--- src/rtl/trace_pkg.sv ---
// -----------------------------------------------------------------------------
// trace_pkg
// Shared definitions for the trace record extractor slice:
//   - ASCII control characters and digit/hex ranges of the CPU trace format
//   - format_type verdict codes driven by the upstream format checker
//   - field tracker state enum
//   - packed record layout (bit offsets) and character helper functions
// Packed record, LSB first:
//   data[31:0] | reg_ovf | reg[4:0] | addr[31:0] | pc[31:0] | time[TIME_W-1:0] | kind
// -----------------------------------------------------------------------------
package trace_pkg;

    // Trace line delimiters
    localparam logic [7:0] CH_CARET  = 8'h5E;  // '^' start of line
    localparam logic [7:0] CH_AT     = 8'h40;  // '@' time -> pc
    localparam logic [7:0] CH_COLON  = 8'h3A;  // ':' pc -> separator
    localparam logic [7:0] CH_STAR   = 8'h2A;  // '*' memory address follows
    localparam logic [7:0] CH_DOLLAR = 8'h24;  // '$' register number follows
    localparam logic [7:0] CH_LT     = 8'h3C;  // '<' first half of "<="
    localparam logic [7:0] CH_EQ     = 8'h3D;  // '=' data follows
    localparam logic [7:0] CH_HASH   = 8'h23;  // '#' end of line

    // Digit classes (hex digits are lowercase only in this trace format)
    localparam logic [7:0] CH_0 = 8'h30;
    localparam logic [7:0] CH_9 = 8'h39;
    localparam logic [7:0] CH_A = 8'h61;
    localparam logic [7:0] CH_F = 8'h66;

    // Checker verdicts; 2'b11 carries no meaning and is treated as FMT_NONE
    localparam logic [1:0] FMT_NONE = 2'b00;
    localparam logic [1:0] FMT_REG  = 2'b01;
    localparam logic [1:0] FMT_MEM  = 2'b10;

    typedef enum logic [2:0] {
        F_IDLE,
        F_TIME,
        F_PC,
        F_SEP,
        F_ADDR,
        F_REG,
        F_WAIT,
        F_DATA
    } field_state_e;

    // Packed record bit offsets; time is TIME_W wide, kind sits just above it
    localparam int REC_DATA_OFS = 0;
    localparam int REC_OVF_OFS  = 32;
    localparam int REC_REG_OFS  = 33;
    localparam int REC_ADDR_OFS = 38;
    localparam int REC_PC_OFS   = 70;
    localparam int REC_TIME_OFS = 102;

    function automatic int rec_width(input int time_w);
        return REC_TIME_OFS + time_w + 1;
    endfunction

    function automatic logic is_dec(input logic [7:0] c);
        return (c >= CH_0) && (c <= CH_9);
    endfunction

    function automatic logic is_hex(input logic [7:0] c);
        return is_dec(c) || ((c >= CH_A) && (c <= CH_F));
    endfunction

    // Numeric value of a decimal or lowercase hex digit
    function automatic logic [3:0] digit_val(input logic [7:0] c);
        logic [7:0] v;
        v = is_dec(c) ? (c - CH_0) : (c - CH_A + 8'd10);
        return v[3:0];
    endfunction

endpackage

--- src/rtl/trace_record_extractor_if.sv ---
// -----------------------------------------------------------------------------
// trace_record_extractor_if
// Record output port of the trace record extractor (valid/ready handshake).
//   rec_valid    record available          (master -> slave)
//   rec_ready    consumer accepts record   (slave -> master)
//   rec_kind     0 register write, 1 memory write
//   rec_time     decimal time field, binary, TIME_W bits
//   rec_pc       PC field
//   rec_addr     memory address (zero for register writes)
//   rec_reg      register number low 5 bits (zero for memory writes)
//   rec_reg_ovf  register number parsed above 31
//   rec_data     written data
//   rec_overflow sticky: a committed record was lost
// -----------------------------------------------------------------------------
interface trace_record_extractor_if #(
    parameter int TIME_W = 14
);
    logic              rec_valid;
    logic              rec_ready;
    logic              rec_kind;
    logic [TIME_W-1:0] rec_time;
    logic [31:0]       rec_pc;
    logic [31:0]       rec_addr;
    logic [4:0]        rec_reg;
    logic              rec_reg_ovf;
    logic [31:0]       rec_data;
    logic              rec_overflow;

    modport master (
        output rec_valid, rec_kind, rec_time, rec_pc, rec_addr,
               rec_reg, rec_reg_ovf, rec_data, rec_overflow,
        input  rec_ready
    );

    modport slave (
        input  rec_valid, rec_kind, rec_time, rec_pc, rec_addr,
               rec_reg, rec_reg_ovf, rec_data, rec_overflow,
        output rec_ready
    );
endinterface

--- src/rtl/trace_rec_fifo.sv ---
// -----------------------------------------------------------------------------
// trace_rec_fifo
// Record-wide synchronous FIFO with count-based full/empty. Only compiled when
// TRACE_REC_FIFO_EN is defined (the only configuration that instantiates it).
//   clk, reset  clock, synchronous active-high reset
//   push, din   write request and record; ignored when full unless popping too
//   pop         read request (head advances); ignored when empty
//   dout        head record, all zeros while empty
//   valid       FIFO not empty
//   full        FIFO holds DEPTH records
// -----------------------------------------------------------------------------
`ifdef TRACE_REC_FIFO_EN
module trace_rec_fifo #(
    parameter int WIDTH = 8,
    parameter int DEPTH = 4
) (
    input  logic             clk,
    input  logic             reset,
    input  logic             push,
    input  logic [WIDTH-1:0] din,
    input  logic             pop,
    output logic [WIDTH-1:0] dout,
    output logic             valid,
    output logic             full
);
    localparam int AW = $clog2(DEPTH);

    logic [WIDTH-1:0] mem [DEPTH];
    logic [AW-1:0]    wr_ptr;
    logic [AW-1:0]    rd_ptr;
    logic [AW:0]      count;
    logic             do_push;
    logic             do_pop;

    assign valid   = (count != '0);
    assign full    = (count == (AW+1)'(DEPTH));
    assign do_pop  = pop && valid;
    // A simultaneous pop frees the slot this push needs, so full does not block it
    assign do_push = push && (!full || do_pop);
    assign dout    = valid ? mem[rd_ptr] : '0;

    // NOTE: the storage array has no reset; only pointers and count do, and
    // dout is masked to zero while empty, so stale contents are never visible.
    always_ff @(posedge clk) begin
        if (do_push) begin
            mem[wr_ptr] <= din;
        end
    end

    always_ff @(posedge clk) begin
        if (reset) begin
            wr_ptr <= '0;
            rd_ptr <= '0;
            count  <= '0;
        end else begin
            if (do_push) begin
                wr_ptr <= wr_ptr + AW'(1);
            end
            if (do_pop) begin
                rd_ptr <= rd_ptr + AW'(1);
            end
            case ({do_push, do_pop})
                2'b10:   count <= count + (AW+1)'(1);
                2'b01:   count <= count - (AW+1)'(1);
                default: count <= count;
            endcase
        end
    end
endmodule
`endif

--- src/rtl/trace_record_extractor.sv ---
// -----------------------------------------------------------------------------
// trace_record_extractor
// Snoops the ASCII CPU trace stream alongside the format checker, shadows the
// field values of the line in flight and, on the checker's format_type verdict
// (the cycle after '#'), commits them as a binary record on a valid/ready port.
// No format validation is done here; the checker's verdict is trusted.
//   clk          clock, rising edge
//   reset        synchronous, active-high
//   char         ASCII character, one per cycle
//   format_type  checker verdict: 01 reg write, 10 mem write, 00/11 none
//   rec          record port (trace_record_extractor_if.master)
// Parameters:
//   TIME_W       width of the decimal time accumulator / rec_time
//   REC_DEPTH    record FIFO depth (power of 2, >= 2), used with the FIFO only
// Configuration macro TRACE_REC_FIFO_EN:
//   undefined  single output slot; a commit while the slot is held is dropped
//   defined    REC_DEPTH-entry FIFO (trace_rec_fifo), head drives rec_*
// -----------------------------------------------------------------------------
module trace_record_extractor
    import trace_pkg::*;
#(
    parameter int TIME_W    = 14,
    parameter int REC_DEPTH = 4
) (
    input  logic                            clk,
    input  logic                            reset,
    input  logic [7:0]                      char,
    input  logic [1:0]                      format_type,
    trace_record_extractor_if.master        rec
);
    localparam int REC_W = rec_width(TIME_W);

    if (REC_DEPTH < 2 || (REC_DEPTH & (REC_DEPTH - 1)) != 0) begin : g_bad_rec_depth
        $error("REC_DEPTH must be a power of 2 and at least 2");
    end

    field_state_e      state;
    logic [TIME_W-1:0] time_sh;
    logic [31:0]       pc_sh;
    logic [31:0]       addr_sh;
    logic [9:0]        reg_sh;
    logic [31:0]       data_sh;

    logic              commit;
    logic              commit_kind;
    logic [REC_W-1:0]  rec_in;
    logic [REC_W-1:0]  head;
    logic              head_valid;
    logic              pop;
    logic              drop;
    logic              overflow_q;

    // ---------------------------------------------------------------- tracker
    // NOTE: shadows update with nonblocking assignments, so a commit on the same
    // edge as a '^' still captures the finished line before the clear lands.
    always_ff @(posedge clk) begin
        if (reset) begin
            state   <= F_IDLE;
            time_sh <= '0;
            pc_sh   <= '0;
            addr_sh <= '0;
            reg_sh  <= '0;
            data_sh <= '0;
        end else if (char == CH_CARET) begin
            state   <= F_TIME;
            time_sh <= '0;
            pc_sh   <= '0;
            addr_sh <= '0;
            reg_sh  <= '0;
            data_sh <= '0;
        end else if (char == CH_HASH) begin
            state <= F_IDLE;
        end else begin
            case (state)
                F_TIME: begin
                    if (char == CH_AT) begin
                        state <= F_PC;
                    end else if (is_dec(char)) begin
                        time_sh <= time_sh * TIME_W'(10) + TIME_W'(digit_val(char));
                    end
                end
                F_PC: begin
                    if (char == CH_COLON) begin
                        state <= F_SEP;
                    end else if (is_hex(char)) begin
                        pc_sh <= {pc_sh[27:0], digit_val(char)};
                    end
                end
                F_SEP: begin
                    if (char == CH_STAR) begin
                        state <= F_ADDR;
                    end else if (char == CH_DOLLAR) begin
                        state <= F_REG;
                    end
                end
                F_ADDR, F_REG, F_WAIT: begin
                    if (char == CH_LT) begin
                        state <= F_WAIT;
                    end else if (char == CH_EQ) begin
                        state <= F_DATA;
                    end else if (state == F_ADDR && is_hex(char)) begin
                        addr_sh <= {addr_sh[27:0], digit_val(char)};
                    end else if (state == F_REG && is_dec(char)) begin
                        reg_sh <= reg_sh * 10'd10 + 10'(digit_val(char));
                    end
                end
                F_DATA: begin
                    if (is_hex(char)) begin
                        data_sh <= {data_sh[27:0], digit_val(char)};
                    end
                end
                default: ;
            endcase
        end
    end

    // ----------------------------------------------------------------- commit
    // NOTE: every signal gets a default before the case so no latch is inferred.
    always_comb begin
        commit      = 1'b0;
        commit_kind = 1'b0;
        case (format_type)
            FMT_REG:  commit = 1'b1;
            FMT_MEM:  begin
                commit      = 1'b1;
                commit_kind = 1'b1;
            end
            FMT_NONE: commit = 1'b0;
            default:  commit = 1'b0;
        endcase
    end

    // Fields that do not belong to the record kind are forced to zero
    assign rec_in = {commit_kind,
                     time_sh,
                     pc_sh,
                     commit_kind ? addr_sh : 32'd0,
                     commit_kind ? 5'd0 : reg_sh[4:0],
                     !commit_kind && (reg_sh > 10'd31),
                     data_sh};

    assign pop = head_valid && rec.rec_ready;

    // ---------------------------------------------------------- record store
`ifdef TRACE_REC_FIFO_EN
    logic fifo_full;

    trace_rec_fifo #(
        .WIDTH (REC_W),
        .DEPTH (REC_DEPTH)
    ) u_rec_fifo (
        .clk   (clk),
        .reset (reset),
        .push  (commit),
        .din   (rec_in),
        .pop   (pop),
        .dout  (head),
        .valid (head_valid),
        .full  (fifo_full)
    );

    assign drop = commit && fifo_full && !pop;
`else
    // Single slot: a commit reloads it when empty or when the held record is
    // leaving this cycle, so back-to-back records flow without a bubble.
    always_ff @(posedge clk) begin
        if (reset) begin
            head_valid <= 1'b0;
            head       <= '0;
        end else if (commit && (!head_valid || rec.rec_ready)) begin
            head_valid <= 1'b1;
            head       <= rec_in;
        end else if (pop) begin
            head_valid <= 1'b0;
            head       <= '0;
        end
    end

    assign drop = commit && head_valid && !rec.rec_ready;
`endif

    always_ff @(posedge clk) begin
        if (reset) begin
            overflow_q <= 1'b0;
        end else if (drop) begin
            overflow_q <= 1'b1;
        end
    end

    // ---------------------------------------------------------------- outputs
    assign rec.rec_valid    = head_valid;
    assign rec.rec_kind     = head[REC_TIME_OFS + TIME_W];
    assign rec.rec_time     = head[REC_TIME_OFS +: TIME_W];
    assign rec.rec_pc       = head[REC_PC_OFS   +: 32];
    assign rec.rec_addr     = head[REC_ADDR_OFS +: 32];
    assign rec.rec_reg      = head[REC_REG_OFS  +: 5];
    assign rec.rec_reg_ovf  = head[REC_OVF_OFS];
    assign rec.rec_data     = head[REC_DATA_OFS +: 32];
    assign rec.rec_overflow = overflow_q;

endmodule

--- src/flat_wrapper.sv ---
// flat-port wrapper written by rule: the top's interface ports become plain ports
module trace_record_extractor_flat import trace_pkg::*;
#(
    parameter int TIME_W    = 14,
    parameter int REC_DEPTH = 4
)
  (clk, reset, char, format_type, rec_rec_valid, rec_rec_kind, rec_rec_time, rec_rec_pc, rec_rec_addr, rec_rec_reg, rec_rec_reg_ovf, rec_rec_data, rec_rec_overflow, rec_rec_ready);
  trace_record_extractor_if #(.TIME_W(TIME_W)) rec_i ();
  input  logic clk;
  input  logic reset;
  input  logic [7:0] char;
  input  logic [1:0] format_type;
  output wire logic [$bits(rec_i.rec_valid)-1:0] rec_rec_valid;
  output wire logic [$bits(rec_i.rec_kind)-1:0] rec_rec_kind;
  output wire logic [$bits(rec_i.rec_time)-1:0] rec_rec_time;
  output wire logic [$bits(rec_i.rec_pc)-1:0] rec_rec_pc;
  output wire logic [$bits(rec_i.rec_addr)-1:0] rec_rec_addr;
  output wire logic [$bits(rec_i.rec_reg)-1:0] rec_rec_reg;
  output wire logic [$bits(rec_i.rec_reg_ovf)-1:0] rec_rec_reg_ovf;
  output wire logic [$bits(rec_i.rec_data)-1:0] rec_rec_data;
  output wire logic [$bits(rec_i.rec_overflow)-1:0] rec_rec_overflow;
  input wire logic [$bits(rec_i.rec_ready)-1:0] rec_rec_ready;
  assign rec_rec_valid = rec_i.rec_valid;
  assign rec_rec_kind = rec_i.rec_kind;
  assign rec_rec_time = rec_i.rec_time;
  assign rec_rec_pc = rec_i.rec_pc;
  assign rec_rec_addr = rec_i.rec_addr;
  assign rec_rec_reg = rec_i.rec_reg;
  assign rec_rec_reg_ovf = rec_i.rec_reg_ovf;
  assign rec_rec_data = rec_i.rec_data;
  assign rec_rec_overflow = rec_i.rec_overflow;
  assign rec_i.rec_ready = rec_rec_ready;
  trace_record_extractor #(.TIME_W(TIME_W), .REC_DEPTH(REC_DEPTH)) u_core (.clk(clk), .reset(reset), .char(char), .format_type(format_type), .rec(rec_i));
endmodule
--- config.mk ---
export PLATFORM = asap7
export DESIGN_NAME = trace_record_extractor_flat
export DESIGN_NICKNAME = d
export VERILOG_FILES = /design/src/rtl/trace_pkg.sv /design/src/rtl/trace_record_extractor_if.sv /design/src/rtl/trace_rec_fifo.sv /design/src/rtl/trace_record_extractor.sv /design/src/flat_wrapper.sv
export SDC_FILE = /design/constraint.sdc
export NUM_CORES = 1
export LEC_CHECK = 0
export BUFFER_PORTS_ARGS = -buffer_cell BUFx2_ASAP7_75t_R
export CAP_MARGIN = 20
export CORE_MARGIN = 0.5
export CORE_UTILIZATION = 50
export CORNER = WC
export DETAILED_ROUTE_END_ITERATION = 8
export HOLD_SLACK_MARGIN = 6.0
export PLACE_DENSITY_LB_ADDON = 0.05
export SYNTH_ARGS = -nofsm -noshare
export SYNTH_HDL_FRONTEND = slang
export SYNTH_HIERARCHICAL = 1
export SYNTH_MINIMUM_KEEP_SIZE = 0
export SYNTH_SLANG_ARGS = --single-unit
--- constraint.sdc ---
# times in ps, capacitances in fF
create_clock -name clk -period 699 [get_ports clk]
set_input_delay 34.95 -clock clk [delete_from_list [all_inputs] [get_ports clk]]
set_output_delay 34.95 -clock clk [all_outputs]
set_load 1 [all_outputs]
==> results of run 1 <==
[critical path, stage by stage (launching register included)]
cell and delay, ps:
DFFHQNx1 92, BUFx2 42, XNOR2x2 48, AO211x2 45
AO32x1 44, AND3x1 50, XNOR2x2 64, OR5x1 89
OR3x1 61, OR3x1 55, NAND3x1 25, AND3x1 39
[synthesized netlist by cell type]
| master | instances | area share [%] |
|---|---|---|
| OA22x2 | 4 | 0.33 |
| AO21x1 | 16 | 0.79 |
| AO211x2 | 1 | 0.13 |
| INVx1 | 249 | 6.2 |
| FAx1 | 7 | 0.81 |
| AND5x1 | 3 | 0.20 |
| AND4x1 | 6 | 0.35 |
| OA21x2 | 25 | 1.4 |
| XNOR2x2 | 42 | 3.8 |
| MAJx2 | 2 | 0.15 |
| NOR3x1 | 1 | 0.091 |
| OA211x2 | 118 | 7.8 |
| BUFx3 | 9 | 0.44 |
| OR4x1 | 14 | 0.81 |
| BUFx2 | 206 | 8.5 |
| OR5x1 | 3 | 0.20 |
| NOR2x1 | 26 | 1.3 |
| AND2x2 | 123 | 6.1 |
| BUFx4f | 1 | 0.066 |
| XOR2x2 | 12 | 1.1 |
| NAND3x1 | 2 | 0.18 |
| AO221x1 | 3 | 0.25 |
| OR3x1 | 29 | 1.4 |
| OA31x2 | 1 | 0.12 |
| OAI21x1 | 7 | 0.46 |
| AO32x1 | 3 | 0.20 |
| AO22x1 | 2 | 0.15 |
| AND3x1 | 9 | 0.44 |
| DFFHQNx1 | 242 | 40 |
| AOI21x1 | 3 | 0.20 |
| OR2x2 | 19 | 0.94 |
| OAI22x1 | 111 | 9.1 |
| NAND2x1 | 125 | 6.2 |
[worst paths after layout]
check                          start            endpoint  slack [ps]  cells after the start
setup / recovery   u_core/time_sh[3]  u_core/time_sh[13]          12                     11
hold / removal               char[0]    u_core/reg_sh[0]          19                      4
setup reg to reg   u_core/time_sh[3]  u_core/time_sh[13]          12                     11
hold reg to reg   u_core/data_sh[30]     u_core/head[30]          97                      2
[timing repair]
item | 4_1_cts | 5_1_grt
hold buffers | 21 | 1
setup buffers | 0 | 5
endpoints found under the hold margin | 23 | 1
setup endpoints to repair | 0 | 1
resized for setup | 0 | 1
[sequential cells by signal (all words and copies together) (netlist names)]
| register | count |
|---|---|
| u_core/addr_sh | 32 |
| u_core/pc_sh | 32 |
| u_core/state | 3 |
| u_core/data_sh | 32 |
| u_core/time_sh | 14 |
| u_core/rec.rec_valid | 1 |
| u_core/rec.rec_overflow | 1 |
| u_core/reg_sh | 10 |
| u_core/head | 117 |
[cell usage in the layout (no fill, tap or decap), types with 6 or more instances in the layout]
cell      count
AO21x1       16
FAx1          7
OAI21x1       7
BUFx2       201
AND2x2      123
BUFx3         6
XOR2x2       12
AND3x1        9
OR3x1        29
OA211x2     118
DFFHQNx1    242
XNOR2x2      42
OR2x2        19
BUFx8        28
NAND2x1     125
INVx1       247
NOR2x1       26
OAI22x1     111
OR4x1        14
AND4x1        6
OA21x2       25
[routing by layer]
layer  vias to the layer above  GRT usage, %  wire, um
M2                        5968          24.1      1420
M1                        4485             -         -
M5                           0          1.78        70
M3                         376          18.3      1420
M6                           0             0         0
M4                          97          1.98       180
M7                           -             0         0
[stage by stage]
stage	util (%)	hold WS (ps)	setup TNS, ps	setup WS (ps)
after detailed placement	51.0	98.9	0	16.9
after CTS	53.6	6.11	0	7.08
after global routing	53.7	9.25	-1.87	-1.87
after floorplan	-	66.8	0	20.9
after global placement	51.0	98.5	0	21.5
final	53.7	18.9	0	12.4
[power by group]
part           internal (W)  leakage [nW]  switching (W)
clock              0.000148           131       0.000115
sequential         0.000324           606    0.000000363
combinational    0.00000763          2030      0.0000289
[area by class of cell]
| cell class | count | area share (%) |
|---|---|---|
| clock buffers | 55 | 3.90 |
| clock inverters | 2 | 0.101 |
| inverters | 249 | 5.83 |
| multi-input cells | 717 | 42.5 |
| flip-flops and latches | 242 | 37.6 |
| well taps | 138 | 2.15 |
| repair buffers | 196 | 7.91 |
[cell families (layout without fill, tap and decap cells)]
family / after synthesis / after routing / share of synthesized area, %
buffers and inverters: 465 / 502 / 15.1
xor gates and xnor gates: 54 / 54 / 4.89
and+or+nand+nor: 360 / 360 / 18.2
adders and majority gates: 9 / 9 / 0.955
AOI/OAI and AO/OA: 294 / 294 / 21.0
DFF: 242 / 242 / 39.9
==> metrics.md, run 1 <==
| Metric | Value |
|---|---|
| Hpwl dp | `approximately 2.0 mm` |
| Max Slew Vio Count | `0` |
| Gr usage total | `approximately a tenth` |
| Antenna Cells | `0` |
| Final WL | `3.09 mm` |
| Worst EP required | `~820 ps` |
| DRT Pass-1 Iters | `4` |
| Crit-path max FO | `4` |
| Max transition margin | `20.7%` |
| Mean post-synth cell area | `approximately 0.12 sq um` |
| Clock Sink Count | `around 240` |
| Antenna viol nets, final | `0` |
| Worst skew pair latency | `around 150 ps` |
| Cell count after synthesis | `1,424` |
| Clk_skew | `14.8 ps` |
| Post-synthesis register bit count | `around 240` |
| Share of cells above drive strength 1 | `41.2%` |
| Synth cell types | `33` |
| Mapped Area | `177 sq um` |
| Static Leakage | `roughly 2800 nW` |
| Critical path launch point type | `flip-flop` |
| Largest net degree at the start of global routing | `65` |
| Vias | `10.9k` |
| DP Area | `roughly 180 sq um` |
| Initial Utilization | `50.7%` |
| CTS Buffer Depth | `3` |
| Fin crit share | `98.2%` |
| Worst setup EP type | `flip-flop` |
| Row cnt | `between 60 and 70` |
| WL/cell | `approximately 1.9 um` |
| F_max | `around 1500 MHz` |
| Slew @ Worst Pin | `~250 ps` |
| Die area | `about 390 sq um` |
| Area growth syn-to-layout | `5.91%` |
| PwrDens | `roughly 3300 mW/mm^2` |
| Final Cell Area | `roughly 190 sq um` |
| Register Area | `70.6 sq um` |
| Non-Filler Instances | `roughly 1.6k` |
| Max VDD drop | `1.31 mV` |
| Vias in the first global route | `a little over 10k` |
| Status | `finished, final reports clean` |
| CTS tree | `built` |
| Root buffer cell | `BUFx4` |
| Overall Power | `approximately 0.00063 W` |
| DR DRC count | `0` |
| Core area | `approximately 350 sq um` |
| Nets | `1,457` |
| # port buffers | `between 100 and 150` |
| Max Cap Violations | `0` |
| Tmin final | `around 690 ps` |
| Synth Net Count | `about 1.4k` |
| Seq/Total Area, Yosys | `39.9%` |
| Worst-path clk slew | `about 23 ps` |
| DRT iter0 DRCs | `250` |
| Crit path DAT | `808 ps` |
| CP Class | `flip-flop to flip-flop` |
| HP Class | `primary input to flip-flop` |
| CTS H-tree lvls | `1` |
| Die Ht | `around 20 um` |
| Fillers | `roughly 1.9k` |
| Multi-input gate area | `between 70 and 80 sq um` |
| Final Setup Violations | `0` |
| Global placement routability congestion | `~0.56` |
| IO Pins | `132` |
| Syn. warnings | `33` |
| Dpl cells | `between 1.5k and 2k` |
| First-pass GRT wire length | `a little under 5 mm` |
| CTS Buf Count | `31` |
| Grt total ovfl | `0` |
| Via density per instance | `6.83` |
| Die width | `roughly 20 um` |
| Final hold vios | `0` |
Note: power is estimated with default switching activity, not from simulation.
==> inputs of run 2 (changes only) <==
PLACE_DENSITY = 0.74   (was unset)
PLACE_DENSITY_LB_ADDON = unset   (was 0.05)
==> run 2 against run 1 <==
Critical endpoint unchanged. Critical path depth unchanged. Utilization is 0.15 points higher. First-iteration DRC count rose by 7.2%. Via count is 1.1% higher. Clock skew shrank 3.7 ps. Routed wire length down 2.9%. Global-route usage fell by 0.28 points. Cell area grew 0.29%.
==> metrics.md, run 2 (synthesized netlist as in run 1, its figures left out) <==
| Metric | Value |
|---|---|
| Grt total ovfl | `0 (unchanged)` |
| First-pass GRT wire length | `4.86 mm (-1.6%)` |
| CP Class | `flip-flop to flip-flop` |
| PwrDens | `3490 mW/mm^2 (+4.6%)` |
| Final hold vios | `0 (unchanged)` |
| Hpwl dp | `2.00 mm (-0.17%)` |
| CTS H-tree lvls | `1 (unchanged)` |
| Vias | `11.0k (+1.1%)` |
| Via density per instance | `6.96 (+1.8%)` |
| Clk_skew | `11.2 ps (-3.66 ps)` |
| Antenna viol nets, final | `0 (unchanged)` |
| Critical path launch point type | `flip-flop` |
| Final WL | `3.00 mm (-2.9%)` |
| Origin of the critical flop-to-flop path | `u_core/time_sh[3]` |
| Largest register FFs | `117 (unchanged)` |
| Die width | `19.8 um (unchanged)` |
| Clock share of power | `44.7% (+2.8 points)` |
| Reg2reg end | `u_core/time_sh[13]` |
| Commonest non-fill, non-tap cell in the layout | `INVx1` |
| Worst EP required | `825 ps (+5 ps)` |
| Tmin final | `671 ps (-16.1 ps)` |
| Row cnt | `69 (unchanged)` |
| Worst skew pair latency | `147 ps (-6 ps)` |
| Gr usage total | `9.18% (-0.28 points)` |
| CTS tree | `built` |
| DRT Pass-1 Iters | `4 (unchanged)` |
| HP Start | `char[2]` |
| Area growth syn-to-layout | `6.22%` |
| Crit path DAT | `797 ps (-11 ps)` |
| Core area | `349 sq um (unchanged)` |
| Max VDD drop | `1.31 mV (-0.23%)` |
| Switching part of the total | `21.6% (-1.4 points)` |
| Total negative slack | `0 ps (unchanged)` |
| Die Ht | `19.8 um (unchanged)` |
| Vias in the first global route | `10.3k (+1.3%)` |
| Slew @ Worst Pin | `279 ps (+25.2 ps)` |
| WL/cell | `1.89 um (-2.2%)` |
| Worst-path clk slew | `23 ps (about the same)` |
| Register-to-register path setup slack | `28 ps (+16 ps)` |
| Static Leakage | `2790 nW (+0.80%)` |
| Hold path endpoint | `u_core/state[1]` |
| Largest net degree at the start of global routing | `99 (+52%)` |
| IO Pins | `132 (unchanged)` |
| Crit-path max FO | `9 (+5)` |
| # port buffers | `131 (unchanged)` |
| CTS Buf Count | `30 (-3.2%)` |
| Reg power frac | `49.5% (-2.4 points)` |
| Top reg by flops | `u_core/head` |
| # Post-CTS Setup Buffers | `0 (unchanged)` |
| Worst setup EP type | `flip-flop` |
| Nets | `1,450 (-0.48%)` |
| Global placement routability congestion | `0.560 (+0.38%)` |
| Unrepaired setup endpoints after global routing | `false` |
| Clock Sink Count | `242 (unchanged)` |
| Psw | `0.000142 W (-1.6%)` |
| Initial Utilization | `50.7% (unchanged)` |
| Worst hold path stage count | `3 (-1)` |
| F_max | `1490 MHz (+2.4%)` |
| DR DRC count | `0 (unchanged)` |
| DRT iter0 DRCs | `268 (+7.2%)` |
| Internal Pwr Total | `0.000511 W (+6.8%)` |
| Max Cap Violations | `0 (unchanged)` |
| Root buffer cell | `BUFx4` |
| Comb power frac | `5.8% (-0.4 points)` |
| HP Class | `primary input to flip-flop` |
| Status | `finished, final reports clean` |
| R2R depth | `11 (unchanged)` |
| CTS Buffer Depth | `3 (unchanged)` |
| Antenna Cells | `0 (unchanged)` |
| Max transition margin | `12.8% (-7.9 points)` |
| Die area | `393 sq um (unchanged)` |
| Final Setup Violations | `0 (unchanged)` |
| Hold slack | `15.8 ps (-3.08 ps)` |
| Share of cells above drive strength 1 | `40.7% (-0.51 points)` |
| Highest-count cells in the layout ignoring fill and taps | `INVx1 (248), DFFHQNx1 (242), BUFx2 (185), NAND2x1 (125), AND2x2 (123)` |
| Max Slew Vio Count | `0 (unchanged)` |
| Fin crit share | `95.9% (-2.3 points)` |
[run 2: cell types whose count changed in the layout (fill, tap and decap cells not counted)]
cell	change
BUFx2	-16
BUFx4f	+3
INVx2	-1
INVx3	-2
INVx6	-1
BUFx10	+2
INVx4	+1
BUFx8	-1
BUFx24	+3
INVx1	+1
[run 2: worst max-delay path by stage]
| stage | depth (start not counted) | start | endpoint | slack, ps |
|---|---|---|---|---|
| final | 11 | u_core/time_sh[3] | u_core/time_sh[13] | 28 |
| after global routing | 11 | u_core/time_sh[3] | u_core/time_sh[13] | 13 |
| after CTS | 11 | u_core/time_sh[3] | u_core/time_sh[13] | 33 |
| after detailed placement | 11 | u_core/time_sh[3] | u_core/time_sh[13] | 32 |
| after global placement | 11 | u_core/time_sh[3] | u_core/time_sh[13] | 41 |
| after floorplan | 13 | u_core/time_sh[1] | u_core/time_sh[13] | 21 |
[run 2: cell type report]
class                      count  area, sq um
multi-input combinational    717         79.7
inverter                     249         10.9
timing repair buffer         190         14.4
tap                          138         4.02
fill                        1755          161
clock buffer                  52         8.47
sequential                   242         70.6
[run 2: through the flow]
stage / util, % / cell area, sq um / setup WS, ps / power [W] / instances
floorplan: - / 177 / 20.9 / 0.000370 / 1424
global placement: 51.1 / 178 / 40.7 / 0.000373 / 1517
detailed placement: 51.1 / 178 / 31.9 / 0.000373 / 1517
CTS: 53.9 / 188 / 32.7 / 0.000660 / 1588
global route: 53.9 / 188 / 12.7 / 0.000672 / 1588
finish: 53.9 / 188 / 28.5 / 0.000656 / 1588
[run 2: critical path: stages, from the launching register on]
cell,delay (ps)
DFFHQNx1,81
BUFx3,47
XNOR2x2,53
AO211x2,44
AO32x1,45
AND3x1,51
XNOR2x2,62
OR5x1,79
OR3x1,62
OR3x1,58
NAND3x1,27
AND3x1,38
[run 2: timing repair]
item | in CTS | in global routing
gates resized for setup | 0 | 0
endpoints found under the setup margin | 0 | 0
hold buffers | 19 | 0
hold endpoints to repair | 12 | 0
[run 2: power groups by stage]
| stage | combinational [W] | clock [W] | sequential, W |
|---|---|---|---|
| final | 0.0000381 | 0.000293 | 0.000324 |
| after global routing | 0.0000400 | 0.000308 | 0.000324 |
| after CTS | 0.0000384 | 0.000297 | 0.000324 |
| after detailed placement | 0.0000371 | 0 | 0.000336 |
| after global placement | 0.0000370 | 0 | 0.000336 |
| after floorplan | 0.0000343 | 0 | 0.000336 |
[run 2: layer usage]
layer | global-route usage, % | vias to the layer above | wire, um
M2 | 22.6 | 5937 | 1260
M1 | - | 4467 | -
M6 | 0 | 0 | 0
M7 | 0 | - | 0
M4 | 1.96 | 106 | 229
M3 | 18.2 | 535 | 1410
M5 | 1.99 | 0 | 99
